File: config.mk
export PLATFORM = asap7
export DESIGN_NAME = cpu_control_sequencer
export DESIGN_NICKNAME = d
export VERILOG_FILES = /design/src/rtl/cpu_ctrl_pkg.sv /design/src/rtl/cpu_opcode_decoder.sv /design/src/rtl/cpu_control_sequencer.sv
export SDC_FILE = /design/constraint.sdc
export NUM_CORES = 1
export LEC_CHECK = 0
export BUFFER_PORTS_ARGS = -buffer_cell BUFx2_ASAP7_75t_R
export CAP_MARGIN = 40
export CORE_ASPECT_RATIO = 0.75
export CORE_MARGIN = 1.2
export CORE_UTILIZATION = 51
export CORNER = TC
export CTS_CLUSTER_SIZE = 28
export DETAILED_ROUTE_END_ITERATION = 8
export GPL_TIMING_DRIVEN = 0
export PLACE_DENSITY_LB_ADDON = 0.12
export SYNTH_ARGS = -nofsm -noshare
export SYNTH_HDL_FRONTEND = slang
export SYNTH_SLANG_ARGS = --single-unit
File: constraint.sdc
# times in ps, capacitances in fF
create_clock -name clk -period 330 [get_ports clk]
set_input_delay 66 -clock clk [delete_from_list [all_inputs] [get_ports clk]]
set_output_delay 66 -clock clk [all_outputs]
set_load 5 [all_outputs]
File: src/rtl/cpu_ctrl_pkg.sv
// rtl/cpu_ctrl_pkg.sv - shared constants and types for the CPU control sequencer
package cpu_ctrl_pkg;

  // IR field bit positions
  localparam int IR_OPC_MSB = 31;
  localparam int IR_OPC_LSB = 27;
  localparam int IR_RA_MSB  = 26;
  localparam int IR_RA_LSB  = 23;
  localparam int IR_RB_MSB  = 22;
  localparam int IR_RB_LSB  = 19;
  localparam int IR_RC_MSB  = 18;
  localparam int IR_RC_LSB  = 15;
  localparam int IR_C_MSB   = 18;
  localparam int IR_C_LSB   = 0;

  // Opcodes
  localparam logic [4:0] OP_LD   = 5'b00000;
  localparam logic [4:0] OP_LDI  = 5'b00001;
  localparam logic [4:0] OP_ST   = 5'b00010;
  localparam logic [4:0] OP_ADD  = 5'b00011;
  localparam logic [4:0] OP_SUB  = 5'b00100;
  localparam logic [4:0] OP_AND  = 5'b00101;
  localparam logic [4:0] OP_OR   = 5'b00110;
  localparam logic [4:0] OP_SHR  = 5'b00111;
  localparam logic [4:0] OP_SHL  = 5'b01000;
  localparam logic [4:0] OP_ADDI = 5'b01001;
  localparam logic [4:0] OP_ANDI = 5'b01010;
  localparam logic [4:0] OP_ORI  = 5'b01011;
  localparam logic [4:0] OP_NOP  = 5'b11010;
  localparam logic [4:0] OP_HALT = 5'b11011;

  // ALU operation encodings
  localparam logic [3:0] ALU_ADD = 4'd0;
  localparam logic [3:0] ALU_SUB = 4'd1;
  localparam logic [3:0] ALU_AND = 4'd2;
  localparam logic [3:0] ALU_OR  = 4'd3;
  localparam logic [3:0] ALU_SHR = 4'd4;
  localparam logic [3:0] ALU_SHL = 4'd5;

  // Sequencer states
  localparam logic [3:0] S_IDLE = 4'd0;
  localparam logic [3:0] S_F0   = 4'd1;
  localparam logic [3:0] S_F1   = 4'd2;
  localparam logic [3:0] S_F2   = 4'd3;
  localparam logic [3:0] S_E3   = 4'd4;
  localparam logic [3:0] S_E4   = 4'd5;
  localparam logic [3:0] S_E5   = 4'd6;
  localparam logic [3:0] S_E6   = 4'd7;
  localparam logic [3:0] S_E7   = 4'd8;
  localparam logic [3:0] S_HALT = 4'd9;

  typedef enum logic [2:0] {
    CLS_RTYPE,
    CLS_ITYPE,
    CLS_LD,
    CLS_LDI,
    CLS_ST,
    CLS_NOP,
    CLS_HALT,
    CLS_ILLEGAL
  } instr_class_e;

  // One registered control word driving the datapath
  typedef struct packed {
    logic       pc_out;
    logic       zlow_out;
    logic       mdr_out;
    logic       r_out;
    logic       ba_out;
    logic       c_out;
    logic       pc_in;
    logic       ir_in;
    logic       mar_in;
    logic       mdr_in;
    logic       y_in;
    logic       z_in;
    logic       r_in;
    logic       gra;
    logic       grb;
    logic       grc;
    logic       inc_pc;
    logic       read;
    logic       write;
    logic       run;
    logic [3:0] alu_op;
  } ctrl_t;

endpackage

File: src/rtl/cpu_opcode_decoder.sv
// rtl/cpu_opcode_decoder.sv - combinational opcode to instruction class and ALU op
module cpu_opcode_decoder
  import cpu_ctrl_pkg::*;
#(
  parameter int OPC_W = 5
) (
  input  logic [OPC_W-1:0] i_opcode,
  output instr_class_e     o_class,
  output logic [3:0]       o_alu_op
);

  // Classify the opcode; address-forming classes (ld/ldi/st) always add
  always_comb begin
    o_class  = CLS_ILLEGAL;
    o_alu_op = ALU_ADD;
    case (i_opcode)
      OP_LD:   o_class = CLS_LD;
      OP_LDI:  o_class = CLS_LDI;
      OP_ST:   o_class = CLS_ST;
      OP_ADD:  begin o_class = CLS_RTYPE; o_alu_op = ALU_ADD; end
      OP_SUB:  begin o_class = CLS_RTYPE; o_alu_op = ALU_SUB; end
      OP_AND:  begin o_class = CLS_RTYPE; o_alu_op = ALU_AND; end
      OP_OR:   begin o_class = CLS_RTYPE; o_alu_op = ALU_OR;  end
      OP_SHR:  begin o_class = CLS_RTYPE; o_alu_op = ALU_SHR; end
      OP_SHL:  begin o_class = CLS_RTYPE; o_alu_op = ALU_SHL; end
      OP_ADDI: begin o_class = CLS_ITYPE; o_alu_op = ALU_ADD; end
      OP_ANDI: begin o_class = CLS_ITYPE; o_alu_op = ALU_AND; end
      OP_ORI:  begin o_class = CLS_ITYPE; o_alu_op = ALU_OR;  end
      OP_NOP:  o_class = CLS_NOP;
      OP_HALT: o_class = CLS_HALT;
      default: o_class = CLS_ILLEGAL;
    endcase
  end

endmodule

File: src/rtl/cpu_control_sequencer.sv
// rtl/cpu_control_sequencer.sv - hardwired fetch/decode/execute sequencer for the single-bus CPU
module cpu_control_sequencer
  import cpu_ctrl_pkg::*;
#(
  parameter int OPC_W           = 5,
  parameter bit HALT_ON_ILLEGAL = 1'b1
) (
  input  logic        clk,
  input  logic        reset,
  input  logic        start,
  input  logic [31:0] ir,
  input  logic        mem_ready,
  output logic        pc_out,
  output logic        zlow_out,
  output logic        mdr_out,
  output logic        r_out,
  output logic        ba_out,
  output logic        c_out,
  output logic        pc_in,
  output logic        ir_in,
  output logic        mar_in,
  output logic        mdr_in,
  output logic        y_in,
  output logic        z_in,
  output logic        r_in,
  output logic        gra,
  output logic        grb,
  output logic        grc,
  output logic        inc_pc,
  output logic [3:0]  alu_op,
  output logic        read,
  output logic        write,
  output logic        run,
  output logic        illegal
);

  logic [3:0]   r_state;
  logic [3:0]   w_nxt;
  ctrl_t        r_ctrl;
  ctrl_t        w_ctrl;
  logic         r_illegal;
  instr_class_e w_class;
  logic [3:0]   w_alu_op;
  logic         w_ldst;
  logic         w_unused_ir;

  // Operand fields are consumed by the datapath, not by the sequencer
  assign w_unused_ir = ^{ir[IR_RA_MSB:IR_RA_LSB], ir[IR_RB_MSB:IR_RB_LSB],
                         ir[IR_RC_MSB:IR_RC_LSB], ir[IR_C_MSB:IR_C_LSB]};

  // ir must already hold the fetched instruction at the F2->E3 edge, because
  // E3's control word is registered off that edge.
  cpu_opcode_decoder #(
    .OPC_W (OPC_W)
  ) u_dec (
    .i_opcode (ir[IR_OPC_MSB -: OPC_W]),
    .o_class  (w_class),
    .o_alu_op (w_alu_op)
  );

  assign w_ldst = (w_class == CLS_LD) || (w_class == CLS_ST);

  // Next-state selection; mem_ready only matters in the three wait states
  always_comb begin
    w_nxt = r_state;
    case (r_state)
      S_IDLE: if (start) w_nxt = S_F0;
      S_F0:   w_nxt = S_F1;
      S_F1:   if (mem_ready) w_nxt = S_F2;
      S_F2:   w_nxt = S_E3;
      S_E3: begin
        case (w_class)
          CLS_NOP:     w_nxt = S_F0;
          CLS_HALT:    w_nxt = S_HALT;
          CLS_ILLEGAL: w_nxt = HALT_ON_ILLEGAL ? S_HALT : S_F0;
          default:     w_nxt = S_E4;
        endcase
      end
      S_E4:   w_nxt = S_E5;
      S_E5:   w_nxt = w_ldst ? S_E6 : S_F0;
      S_E6:   if ((w_class == CLS_ST) || mem_ready) w_nxt = S_E7;
      S_E7:   if ((w_class == CLS_LD) || mem_ready) w_nxt = S_F0;
      S_HALT: w_nxt = S_HALT;
      default: w_nxt = S_IDLE;
    endcase
  end

  // Control word for the state being entered, so outputs come straight from flops
  always_comb begin
    w_ctrl = '0;
    case (w_nxt)
      S_F0: begin
        w_ctrl.pc_out = 1'b1;
        w_ctrl.mar_in = 1'b1;
        w_ctrl.inc_pc = 1'b1;
        w_ctrl.z_in   = 1'b1;
      end
      S_F1: begin
        w_ctrl.read   = 1'b1;
        w_ctrl.mdr_in = 1'b1;
        // PC update happens once, on entry; the rest of F1 just waits on memory
        if (r_state != S_F1) begin
          w_ctrl.zlow_out = 1'b1;
          w_ctrl.pc_in    = 1'b1;
        end
      end
      S_F2: begin
        w_ctrl.mdr_out = 1'b1;
        w_ctrl.ir_in   = 1'b1;
      end
      S_E3: begin
        case (w_class)
          CLS_RTYPE, CLS_ITYPE: begin
            w_ctrl.grb   = 1'b1;
            w_ctrl.r_out = 1'b1;
            w_ctrl.y_in  = 1'b1;
          end
          CLS_LD, CLS_LDI, CLS_ST: begin
            w_ctrl.grb    = 1'b1;
            w_ctrl.ba_out = 1'b1;
            w_ctrl.y_in   = 1'b1;
          end
          default: ;
        endcase
      end
      S_E4: begin
        w_ctrl.z_in   = 1'b1;
        w_ctrl.alu_op = w_alu_op;
        if (w_class == CLS_RTYPE) begin
          w_ctrl.grc   = 1'b1;
          w_ctrl.r_out = 1'b1;
        end else begin
          w_ctrl.c_out = 1'b1;
        end
      end
      S_E5: begin
        w_ctrl.zlow_out = 1'b1;
        if (w_ldst) begin
          w_ctrl.mar_in = 1'b1;
        end else begin
          w_ctrl.gra  = 1'b1;
          w_ctrl.r_in = 1'b1;
        end
      end
      S_E6: begin
        w_ctrl.mdr_in = 1'b1;
        // Store loads MDR from the bus (read low); load waits on memory
        if (w_class == CLS_LD) begin
          w_ctrl.read = 1'b1;
        end else begin
          w_ctrl.gra   = 1'b1;
          w_ctrl.r_out = 1'b1;
        end
      end
      S_E7: begin
        if (w_class == CLS_LD) begin
          w_ctrl.mdr_out = 1'b1;
          w_ctrl.gra     = 1'b1;
          w_ctrl.r_in    = 1'b1;
        end else begin
          w_ctrl.write = 1'b1;
        end
      end
      default: ;
    endcase
    w_ctrl.run = (w_nxt != S_IDLE) && (w_nxt != S_HALT);
  end

  // State, control word and sticky illegal flag; reset drops every strobe at once
  always_ff @(posedge clk or negedge reset) begin
    if (!reset) begin
      r_state   <= S_IDLE;
      r_ctrl    <= '0;
      r_illegal <= 1'b0;
    end else begin
      r_state <= w_nxt;
      r_ctrl  <= w_ctrl;
      if ((r_state == S_F2) && (w_class == CLS_ILLEGAL)) begin
        r_illegal <= 1'b1;
      end
    end
  end

  assign pc_out   = r_ctrl.pc_out;
  assign zlow_out = r_ctrl.zlow_out;
  assign mdr_out  = r_ctrl.mdr_out;
  assign r_out    = r_ctrl.r_out;
  assign ba_out   = r_ctrl.ba_out;
  assign c_out    = r_ctrl.c_out;
  assign pc_in    = r_ctrl.pc_in;
  assign ir_in    = r_ctrl.ir_in;
  assign mar_in   = r_ctrl.mar_in;
  assign mdr_in   = r_ctrl.mdr_in;
  assign y_in     = r_ctrl.y_in;
  assign z_in     = r_ctrl.z_in;
  assign r_in     = r_ctrl.r_in;
  assign gra      = r_ctrl.gra;
  assign grb      = r_ctrl.grb;
  assign grc      = r_ctrl.grc;
  assign inc_pc   = r_ctrl.inc_pc;
  assign alu_op   = r_ctrl.alu_op;
  assign read     = r_ctrl.read;
  assign write    = r_ctrl.write;
  assign run      = r_ctrl.run;
  assign illegal  = r_illegal;

  // Single bus source per cycle, and never read and write together
  a_bus_single: assert property (@(posedge clk) disable iff (!reset)
    $onehot0({pc_out, zlow_out, mdr_out, r_out, ba_out, c_out}) && !(read && write));

endmodule
Word level (Yosys, flattened, before mapping)

Index checks and enable logic that the tools add are counted.

Equal/unequal tests: 39
Mux-type cells: 38
Reduce and logical (&&, ||, !) cells: 19

Operators by type and width:

| kind                                                 | number |
|---|---|
| one-hot mux 4 bit (10 select lines)                  | 1 |
| equality test 4 x 3 -> 1 bit (second input constant) | 8 |
| one-hot mux 3 bit (7 select lines)                   | 1 |
| equality test 5 x 3 -> 1 bit (second input constant) | 4 |
| equality test 5 x 4 -> 1 bit (second input constant) | 4 |
| 2-to-1 mux 4 bit                                     | 5 |
| 2-to-1 mux 1 bit                                     | 19 |
| equality test 4 x 2 -> 1 bit (second input constant) | 4 |
| one-hot mux 3 bit (5 select lines)                   | 1 |
| equality test 3 bit (second input constant)          | 4 |
| equality test 4 bit (second input constant)          | 3 |
| OR reduction 2 bit                                   | 6 |
| equality test 5 x 2 -> 1 bit (second input constant) | 2 |
| equality test 5 bit (second input constant)          | 2 |
| one-hot mux 1 bit (2 select lines)                   | 5 |
| equality test 4 x 1 -> 1 bit (second input constant) | 2 |
| one-hot mux 4 bit (2 select lines)                   | 1 |
| equality test 3 x 2 -> 1 bit (second input constant) | 2 |
| one-hot mux 1 bit (3 select lines)                   | 2 |
| OR reduction 3 bit                                   | 2 |
| OR reduction 6 bit                                   | 1 |
| equality test 5 x 1 -> 1 bit (second input constant) | 1 |
| logical NOT 5 bit                                    | 1 |
| OR reduction 5 bit                                   | 1 |
| 10 further kinds                                     | 14 |

Word-level logic and storage cells: 117
Input port bits: 36
Register bits: 27
Output and inout port bits: 25

Depth between registers and ports, before layout

Gate-level depths: netlist of run 1.

Depth in word-level cells: 10
Gate-level depth with buffers: 8
Mapped depth without buffers: 6

Modules after synthesis

From an unflattened synthesis of run 1, not the netlist that was laid out.

Cells, all modules: 177
Area total of the unflattened synthesis: 24.844 um^2

By module, submodules not included:

| module                | times used | area an instance (um^2) | cells each | seq. area each (um^2) |
|---|---|---|---|---|
| cpu_control_sequencer | 1          | 21.928                  | 146        | 10.235 |
| cpu_opcode_decoder    | 1          | 2.916                   | 31         | 0.000 |

Worst setup path after synthesis of run 1

OpenSTA, ideal clock, no wires.

Path type: input to register
Start point: input port ir[31]
End point: register r_ctrl (netlist bit run)
Slack: 62.1 ps
Path buffers: 2
Data required time: 321.7 ps
Data arrival time: 259.6 ps
Library setup time: 8.3 ps
Stages: 7
Cell sequence: BUFx6f -> OR3x1 -> OA31x2 -> AO221x1 -> BUFx6f -> OR5x1 -> OA21x2

RTL lines:

| what                 | RTL line                     | source |
|---|---|---|
| start, declared      | cpu_control_sequencer.sv:11  | `input logic [31:0] ir,` |
| end signal, assigned | cpu_control_sequencer.sv:177 | `r_ctrl <= w_ctrl;` |
| end, declared        | cpu_control_sequencer.sv:39  | `ctrl_t r_ctrl;` |

==> metrics.csv, run 1 <==
metric,value,unit
grt_usage,5.920,%
slew_violations,0,
final_common_cell,BUFx2,
crit_family,compound AO/OA/AOI/OAI gates,
tightestPinTransition,108.0,ps
drcViolationCount,0,
ant_nets,0,
syn_area_per_cell,0.1344,µm²
synth.distinct_cells,31,
ys.warnings.count,1,
wirelength_m2,149,µm
rsz0062_at_grt,no,
pin_count,61,
crit_arrival,327,ps
nNetsFinal,260,
core_area,40.82,µm²
wl_m4,45,µm
outcome,completed,
wl_per_cell,1.468,µm
cp-start-kind,register,
syn_area,22.18,µm²
largest_register,r_state,
grt_max_degree,27,
finalClockSkew,5.163,ps
largest_reg_flops,4,
m3_length,174,µm
hold_class,in2async,
area_delta_synth_final,21.04,%
hpwl,310.7,µm
slowest_stage,DFFASRHQNx1,
clk_pin_slew_worst_paths,43,ps
pwr_density_cell,14450,mW/mm²
ctsHoldBuffers,0,
rows,20,
period_minus_slack,278.5,ps
clockBufferDepth,2,
clkSinkCount,26,
hold_viol,0,
grt_first_pass_wirelength,635,µm
totalWireLength,386,µm
die_x,10.01,µm
timing.max_cap.violations,0,
cpPeakStageDelay,87,ps
cts-root-buf,BUFx2,
n_fill_cell,240,
gp_congestion,0.4897,
numCtsBuffers,3,
place_ws,29.45,ps
die_h,8.111,µm
vdd_drop_max,5.616,mV
crit_buf_inv,2,
vias,1584,
start_util,54.32,%
drive_gt1_share,34.08,%
die_area,81.22,µm²
crit_chain,"INVx2, AND2x2, AO33x2, AO32x1, BUFx2, AO21x1",
syn_inst,165,
synth-seq-cells,26,
layout_common_cells,"BUFx2, INVx1, DFFASRHQNx1, TIEHIx1, AO21x1",
firstDrtPassIters,2,
h-tree-depth,1,
grt_pass1_vias,1411,
cts_tree,built,
worstPathRequired,379,ps
cts_resized,0,
insertion_delay,51,ps
critPathMaxFanout,10,
leakage,0.01868,µW
grt_overflow,0,
worst_slack,51.48,ps
cts_setup_buffers,0,
fmax,3590,MHz
setup_violations,0,
crit_type,reg2reg,
yosysSeqAreaShare,44.44,%
portBuffers,29,
end_kind,register,
vias_per_cell,6.023,
insertedDiodeCount,0,
drt_iter0_markers,52,
setup_tns,0,ps
relSlewSlack,66.23,%
fin_crit_sh,84.40,%
-- layer usage --
layer / part of all wire [%] / up-vias / GRT usage, %
M4: 12 / 19 / 2.510
M2: 39 / 813 / 13.59
M7: 0 / - / 0
M6: 0 / 0 / 0
M3: 45 / 118 / 10.98
M5: 4.1 / 0 / 2.116
M1: - / 634 / -
-- through the flow --
step	hold WS [ps]	instance area, µm²	total power [µW]	utilization, %	instances
finish	23.69	26.84	387.8	65.75	263
global route	22.85	26.84	404.5	65.75	263
detailed placement	69.73	26.55	353.2	65.04	259
CTS	23.91	26.84	390.0	65.75	263
global placement	69.06	26.55	350.3	65.04	259
floorplan	44.84	23.27	311.2	-	190
-- final timing paths --
kind	slack, ps	depth (start not counted)	to	startpoint
worst max-delay path	51	6	gra$_DFF_PN0_	r_state[2]$_DFF_PN0_
worst min-delay path	24	1	mdr_in$_DFF_PN0_	reset
worst max register to register	51	6	gra$_DFF_PN0_	r_state[2]$_DFF_PN0_
worst min register to register	66	2	illegal$_DFFE_PN0P_	illegal$_DFFE_PN0P_
max in group asynchronous	279	1	ba_out$_DFF_PN0_	reset
min in group clk	43	2	ir_in$_DFF_PN0_	mem_ready
-- synth_stat cells, drive strengths merged --
cell | instances | area share [%]
TIELO | 1 | 0.20
OR3 | 3 | 1.2
NAND2 | 6 | 2.4
OA21 | 6 | 2.8
AO32 | 3 | 1.6
NOR3 | 2 | 1.4
OA33 | 1 | 0.66
BUF | 14 | 6.0
AND4 | 4 | 1.8
OAI21 | 1 | 0.53
AND2 | 11 | 4.3
OA211 | 1 | 0.53
AOI21 | 1 | 0.53
NOR2 | 6 | 2.4
INV | 36 | 7.4
AO33 | 1 | 0.66
AO31 | 4 | 4.2
OR5 | 1 | 0.53
DFFASRHQN | 26 | 44
OR4 | 3 | 1.4
AND3 | 12 | 4.7
AND5 | 3 | 1.6
TIEHI | 1 | 0.20
AO221 | 3 | 2.0
AO21 | 14 | 5.5
OA31 | 1 | 0.99
-- report_power, final --
part	switching (µW)	internal [µW]	leakage (µW)
Clock	27.5	10.8	0.000281
Combinational	135	97.8	0.0144
Sequential	9.91	107	0.00399
Total	172	215	0.0187
-- worst reg2reg max path, stage by stage (launching register included) --
cell and delay (ps):
DFFASRHQNx1 87, INVx2 32, AND2x2 36, AO33x2 47
AO32x1 33, BUFx2 20, AO21x1 21
-- final cells by class --
| type | count | area (µm²) | share of cell area (%) |
|---|---|---|---|
| clock inverters | 1 | 0.07290 | 0.2716 |
| repair buffers | 29 | 2.114 | 7.876 |
| plain buffers | 14 | 1.341 | 4.997 |
| flip-flops and latches | 26 | 9.856 | 36.72 |
| tie cells | 27 | 1.181 | 4.400 |
| inverters | 36 | 1.648 | 6.138 |
| well taps | 40 | 1.166 | 4.345 |
| clock buffers | 3 | 0.2187 | 0.8148 |
| multi-input cells | 87 | 9.244 | 34.44 |
-- kinds of logic (layout without fill, tap and decap cells) --
family                 after synthesis  count (layout)  synth area share [%]
AND/OR/NAND/NOR                     51              51                 21.76
buffers and inverters               50              83                 13.48
AO/OA/AOI/OAI                       36              36                 19.92
flip-flops                          26              26                 44.44
other                                2              27                0.3945
(Power assumes the default switching activity.)
==> inputs of run 2 (changes only) <==
Settings changed: ABC_AREA set to 1, CORE_UTILIZATION 51 to 47.
Clock period 330 ps to 240 ps, I/O delays scaled along.
==> metrics.csv, run 2 <==
metric,value,unit,change
outcome,"complete, but fails checks",,was completed
violations,setup timing,,
placed_area,29.31,µm²,was 26.55 µm²
cpPeakStageDelay,82,ps,was 87 ps
grt_first_pass_wirelength,641,µm,was 635 µm
firstDrtPassIters,2,,unchanged
fmax,3698,MHz,was 3590 MHz
grt_overflow,0,,unchanged
crit_arrival,307,ps,was 327 ps
cp-start-kind,register,,unchanged
worst_slack,-30.39,ps,was 51.48 ps
nNetsFinal,305,,was 260
synth_top_area_cell,DFFASRHQNx1,,unchanged
period_minus_slack,270.4,ps,was 278.5 ps
grt_pass1_vias,1429,,was 1411
syn_area,24.54,µm²,was 22.18 µm²
crit_family,flip-flops,,was compound AO/OA/AOI/OAI gates
hold_class,in2async,,unchanged
r2r-end,mar_in$_DFF_PN0_,,was gra$_DFF_PN0_
synth-seq-cells,26,,unchanged
synth.distinct_cells,27,,was 31
layout_common_cells,"INVx1, BUFx2, DFFASRHQNx1, TIEHIx1",,"was BUFx2, INVx1, DFFASRHQNx1, TIEHIx1, AO21x1"
fin_area,31.65,µm²,was 26.84 µm²
wl_m4,34,µm,was 45 µm
top_layer,M5,,unchanged
leakage,0.02516,µW,was 0.01868 µW
slowest_stage,DFFASRHQNx1,,unchanged
totalWireLength,390,µm,was 386 µm
cts_tree,built,,unchanged
synth_flop_cell,DFFASRHQNx1,,unchanged
worstPathRequired,276,ps,was 379 ps
numCtsBuffers,3,,unchanged
m3_length,171,µm,was 174 µm
die_x,10.74,µm,was 10.01 µm
rows,22,,was 20
yosysTopAreaCellShare,40.17,%,was 44.44%
wirelength_m2,170,µm,was 149 µm
die_area,93.00,µm²,was 81.22 µm²
place_ws,-52.02,ps,was 29.45 ps
end_kind,register,,unchanged
hold_viol,0,,unchanged
pwr_density_cell,18500,mW/mm²,was 14450 mW/mm²
syn_inst,193,,was 165
clockBufferDepth,2,,unchanged
final_util,64.50,%,was 65.75%
start_util,50.00,%,was 54.32%
r2r_slack,-30,ps,was 51 ps
clk_pin_slew_worst_paths,42,ps,was 43 ps
clkSinkCount,26,,unchanged
largest_reg_flops,4,,unchanged
h-tree-depth,1,,unchanged
insertion_delay,50,ps,was 51 ps
crit_type,reg2reg,,unchanged
crit_chain,"BUFx3, NAND2x2, INVx2, NAND2x1, OAI22x1, NOR2x1, NAND2x1, AOI21x1, INVx2, NAND2x2, OAI21x1",,"was INVx2, AND2x2, AO33x2, AO32x1, BUFx2, AO21x1"
largest_register,r_state,,unchanged
wl_per_cell,1.254,µm,was 1.468 µm
setup.worst_path.end,mar_in$_DFF_PN0_,,was gra$_DFF_PN0_
yosysMostFrequentCell,INVx1,,unchanged
power,585.7,µW,was 387.8 µW
tightestPinTransition,114.7,ps,was 108.0 ps
crit_start,r_state[1]$_DFF_PN0_,,was r_state[2]$_DFF_PN0_
cts-root-buf,BUFx2,,unchanged
setup_violations,11,,was 0
drcViolationCount,0,,unchanged
r2r-start,r_state[1]$_DFF_PN0_,,was r_state[2]$_DFF_PN0_
slew_violations,0,,unchanged
relSlewSlack,64.15,%,was 66.23%
pin_count,61,,unchanged
vias_per_cell,5.186,,was 6.023
ys.warnings.count,1,,unchanged
fin_crit_sh,112.7,%,was 84.40%
rsz0062_at_grt,yes,,was no
yosysSeqAreaShare,40.17,%,was 44.44%
core_area,49.08,µm²,was 40.82 µm²
ant_nets,0,,unchanged
portBuffers,30,,was 29
finalClockSkew,5.816,ps,was 5.163 ps
critPathMaxFanout,4,,was 10
drt_iter0_markers,15,,was 52
timing.max_cap.violations,0,,unchanged
synth_common_cells,"INVx1, DFFASRHQNx1, NOR2x1",,"was INVx1, DFFASRHQNx1, AO21x1"
grt_max_degree,27,,unchanged
hpwl,326,µm,was 310.7 µm
vdd_drop_max,4.512,mV,was 5.616 mV
drive_gt1_share,41.57,%,was 34.08%
vias,1613,,was 1584
insertedDiodeCount,0,,unchanged
worstRegToRegCells,11,,was 6
n_fill_cell,309,,was 240
synthTopCellsByArea,"DFFASRHQNx1, INVx1, NOR2x1, NAND2x1, NAND2x2",,"was DFFASRHQNx1, INVx1, AO21x1, AND3x1, AND2x2"
area_delta_synth_final,29.00,%,was 21.04%
worst-path-stages,11,,was 6
crit_buf_inv,3,,was 2
synth-async-reset-ratio,100.0,%,unchanged
grt_usage,5.279,%,was 5.920%
gp_congestion,0.5010,,was 0.4897
syn_area_per_cell,0.1271,µm²,was 0.1344 µm²
die_h,8.657,µm,was 8.111 µm
-- run 2: changes by cell type after synthesis, moves of 4 or more --
cell	change
NOR2x1	+14
NAND2x1	+13
AO21x1	-11
NAND2x2	+11
INVx1	+10
NOR2x2	+7
OAI21x1	+7
AND3x1	-6
INVx2	+5
AO31x2	-4
BUFx3	-4
NAND3x1	+4
-- run 2: area by class of cell --
class	count	area (µm²)	share of cell area [%]
Buffer	5	0.6269	1.981
Clock buffer	3	0.2187	0.6909
Sequential cell	26	9.856	31.14
Multi-Input combinational cell	109	12.35	39.01
Tie cell	27	1.181	3.731
Tap cell	44	1.283	4.053
Inverter	51	2.493	7.877
Timing Repair Buffer	46	3.645	11.52
-- run 2: metrics by stage --
| step | hold WS [ps] | std cells | TNS, ps |
|---|---|---|---|
| finish | 6.103 | 311 | -216.0 |
| global route | 7.651 | 311 | -360.5 |
| CTS | 7.946 | 300 | -199.0 |
| detailed placement | 68.31 | 292 | -485.2 |
| global placement | 68.22 | 292 | -455.8 |
| floorplan | 26.84 | 218 | -98.87 |
-- run 2: worst reg2reg max path, stage by stage, from the launching register on --
cell and delay (ps):
DFFASRHQNx1 82, BUFx3 30, NAND2x2 9, INVx2 13, NAND2x1 13, OAI22x1 16, NOR2x1 16, NAND2x1 16
AOI21x1 17, INVx2 16, NAND2x2 15, OAI21x1 15
-- run 2: layer usage --
metal	GRT usage [%]	up-vias
M4	1.510	17
M3	8.940	66
M7	0	-
M2	13.84	839
M5	1.787	0
M6	0	0
M1	-	691
-- run 2: kinds of logic (layout without fill, tap and decap cells) --
group | count (synthesis) | in the layout | share of synthesized area [%]
simple gates | 84 | 84 | 36.48
buf+inv | 56 | 105 | 11.76
flops | 26 | 26 | 40.17
compound gates | 25 | 25 | 11.23
other cells | 2 | 27 | 0.3565
-- run 2: how the worst min path moves through the flow --
stage                   startpoint                   to  slack [ps]  depth (start not counted)
3_3_place_gp   illegal$_DFFE_PN0P_  illegal$_DFFE_PN0P_          68                          2
2_1_floorplan                reset  alu_op[0]$_DFF_PN0_          27                          0
5_1_grt                      reset   zlow_out$_DFF_PN0_           8                          1
3_5_place_dp   illegal$_DFFE_PN0P_  illegal$_DFFE_PN0P_          68                          2
6_report                     reset   zlow_out$_DFF_PN0_           6                          1
4_1_cts                      reset   zlow_out$_DFF_PN0_           8                          1
-- run 2: what timing repair did --
action,4_1_cts,5_1_grt
setup endpoints to repair,11,14
gates cloned,0,0
gates resized for setup,5,12
hold buffers,0,0
hold endpoints to repair,0,0
setup buffers,5,11
pin swaps,9,14
-- run 2: where the power goes --
group          switching, µW  internal [µW]
Sequential              13.8            146
Clock                   35.4           13.2
Combinational            232            145
Total                    281            305
==> inputs of run 3 (changes only) <==
Settings changed: ABC_AREA 1 to not set, CORE_UTILIZATION 47 to 46, CTS_CLUSTER_SIZE 28 to 24, PLACE_DENSITY set to 0.78, PLACE_DENSITY_LB_ADDON 0.12 to not set.
==> metrics.csv, run 3 (synthesis results as in run 1) <==
metric,value,unit,change
outcome,"complete, but fails checks",,unchanged
violations,setup timing,,unchanged
grt_max_degree,27,,unchanged
start_util,49.27,%,was 50.00%
tightestPinTransition,111.3,ps,was 114.7 ps
h-tree-depth,1,,unchanged
grt_overflow,0,,unchanged
finalClockSkew,7.260,ps,was 5.816 ps
nNetsFinal,268,,was 305
m4_usage,1.999,%,was 1.510%
grt_pass1_vias,1502,,was 1429
hold_class,in2async,,unchanged
m3_length,193,µm,was 171 µm
clk_pin_slew_worst_paths,47,ps,was 42 ps
pwr_density_cell,20630,mW/mm²,was 18500 mW/mm²
largest_reg_flops,4,,unchanged
busiest_layer,M2,,unchanged
ant_nets,0,,unchanged
cts_tree,built,,unchanged
n_fill_cell,243,,was 309
grt_first_pass_wirelength,688,µm,was 641 µm
worstRegToRegCells,7,,was 11
r2r_slack,-14,ps,was -30 ps
worst_slack,-13.87,ps,was -30.39 ps
period_minus_slack,253.9,ps,was 270.4 ps
final_cells,273,,was 311
final_util,62.33,%,was 64.50%
hpwl,313.6,µm,was 326 µm
insertedDiodeCount,0,,unchanged
clkSinkCount,26,,unchanged
worstPathRequired,282,ps,was 276 ps
drive_gt1_share,37.23,%,was 41.57%
core_area,45.01,µm²,was 49.08 µm²
drcViolationCount,0,,unchanged
grt_util_m2,14.08,%,was 13.84%
hold_viol,0,,unchanged
die_h,8.413,µm,was 8.657 µm
firstDrtPassIters,4,,was 2
totalWireLength,420,µm,was 390 µm
critPathMaxFanout,5,,was 4
largest_register,r_state,,unchanged
cp-start-kind,register,,unchanged
fmax,3939,MHz,was 3698 MHz
slew_violations,0,,unchanged
wl_m4,46,µm,was 34 µm
wirelength_m2,163,µm,was 170 µm
pin_count,61,,unchanged
rsz0062_at_grt,yes,,unchanged
place_ws,-43.67,ps,was -52.02 ps
rows,21,,was 22
leakage,0.02058,µW,was 0.02516 µW
hold_slack,4.904,ps,was 6.103 ps
die_x,10.42,µm,was 10.74 µm
insertion_delay,53,ps,was 50 ps
gp_congestion,0.5037,,was 0.5010
clockBufferDepth,2,,unchanged
vias,1644,,was 1613
drt_iter0_markers,74,,was 15
r2r-end,inc_pc$_DFF_PN0_,,was mar_in$_DFF_PN0_
crit_type,reg2reg,,unchanged
portBuffers,29,,was 30
dp.cells,261,,was 292
layout_common_cells,"BUFx2, INVx1, DFFASRHQNx1, TIEHIx1",,"was INVx1, BUFx2, DFFASRHQNx1, TIEHIx1"
vias_per_cell,6.022,,was 5.186
final_common_cell,BUFx2,,
timing.max_cap.violations,0,,unchanged
numCtsBuffers,3,,unchanged
wl_per_cell,1.538,µm,was 1.254 µm
vdd_drop_max,8.436,mV,was 4.512 mV
setup_violations,9,,was 11
grt_usage,6.014,%,was 5.279%
fin_crit_sh,105.8,%,was 112.7%
area_delta_synth_final,26.50,%,was 29.00%
crit_arrival,296,ps,was 307 ps
die_area,87.64,µm²,was 93.00 µm²
relSlewSlack,65.21,%,was 64.15%
end_kind,register,,unchanged
r2r-start,r_state[0]$_DFF_PN0_,,was r_state[1]$_DFF_PN0_
grtUsagem3,11.47,%,was 8.940%
cts-root-buf,BUFx2,,unchanged
==> run 3: worst max-delay path by stage <==
stage / to / from / depth (start not counted)
4_1_cts: z_in$_DFF_PN0_ / r_state[0]$_DFF_PN0_ / 7
6_report: inc_pc$_DFF_PN0_ / r_state[0]$_DFF_PN0_ / 7
5_1_grt: z_in$_DFF_PN0_ / r_state[0]$_DFF_PN0_ / 7
3_3_place_gp: run$_DFF_PN0_ / ir[29] / 8
2_1_floorplan: gra$_DFF_PN0_ / r_state[2]$_DFF_PN0_ / 6
3_5_place_dp: run$_DFF_PN0_ / ir[29] / 8
==> run 3: power by group <==
group,internal [µW],total (µW),leakage (µW),switching [µW]
clock,14.9,54.6,0.000281,39.7
sequential,147,160,0.00399,12.6
combinational,165,365,0.0163,199
==> run 3: worst max-delay path, stage by stage, from the launching register on <==
cell	delay [ps]
DFFASRHQNx1	67
BUFx6f	24
BUFx6f	18
NOR2x1	19
NAND2x1	17
AO21x1	22
AND5x1	48
AND3x1	27
==> run 3: final cells by class <==
| cell class | instances | area [µm²] | share of cell area [%] |
|---|---|---|---|
| tie cells | 27 | 1.181 | 4.210 |
| flip-flops and latches | 26 | 9.856 | 35.14 |
| well taps | 42 | 1.225 | 4.366 |
| repair buffers | 39 | 3.076 | 10.97 |
| clock buffers | 3 | 0.2187 | 0.7796 |
| inverters | 36 | 1.691 | 6.029 |
| clock inverters | 1 | 0.07290 | 0.2599 |
| multi-input cells | 87 | 9.317 | 33.21 |
| plain buffers | 12 | 1.414 | 5.042 |
==> run 3: per-layer routing <==
metal	vias up	share of wire (%)
M1	650	-
M2	843	39
M3	133	46
M4	18	11
M5	0	4.0
M6	0	0
M7	-	0
==> run 3: per-stage QoR <==
step | power [µW] | instance area, µm² | setup TNS [ps]
2_1_floorplan | 434.8 | 23.62 | -22.89
3_3_place_gp | 489.4 | 26.96 | -263.6
3_5_place_dp | 491.7 | 26.96 | -280.3
4_1_cts | 567.3 | 27.88 | -61.37
5_1_grt | 599.4 | 28.05 | -137.6
6_report | 578.7 | 28.05 | -83.16
==> run 3: what timing repair did <==
action	4_1_cts	5_1_grt
endpoints found under the hold margin	0	0
setup buffers	8	2
resized for setup	5	0
setup endpoints to repair	11	9
hold buffers	0	0
pin swaps	6	2
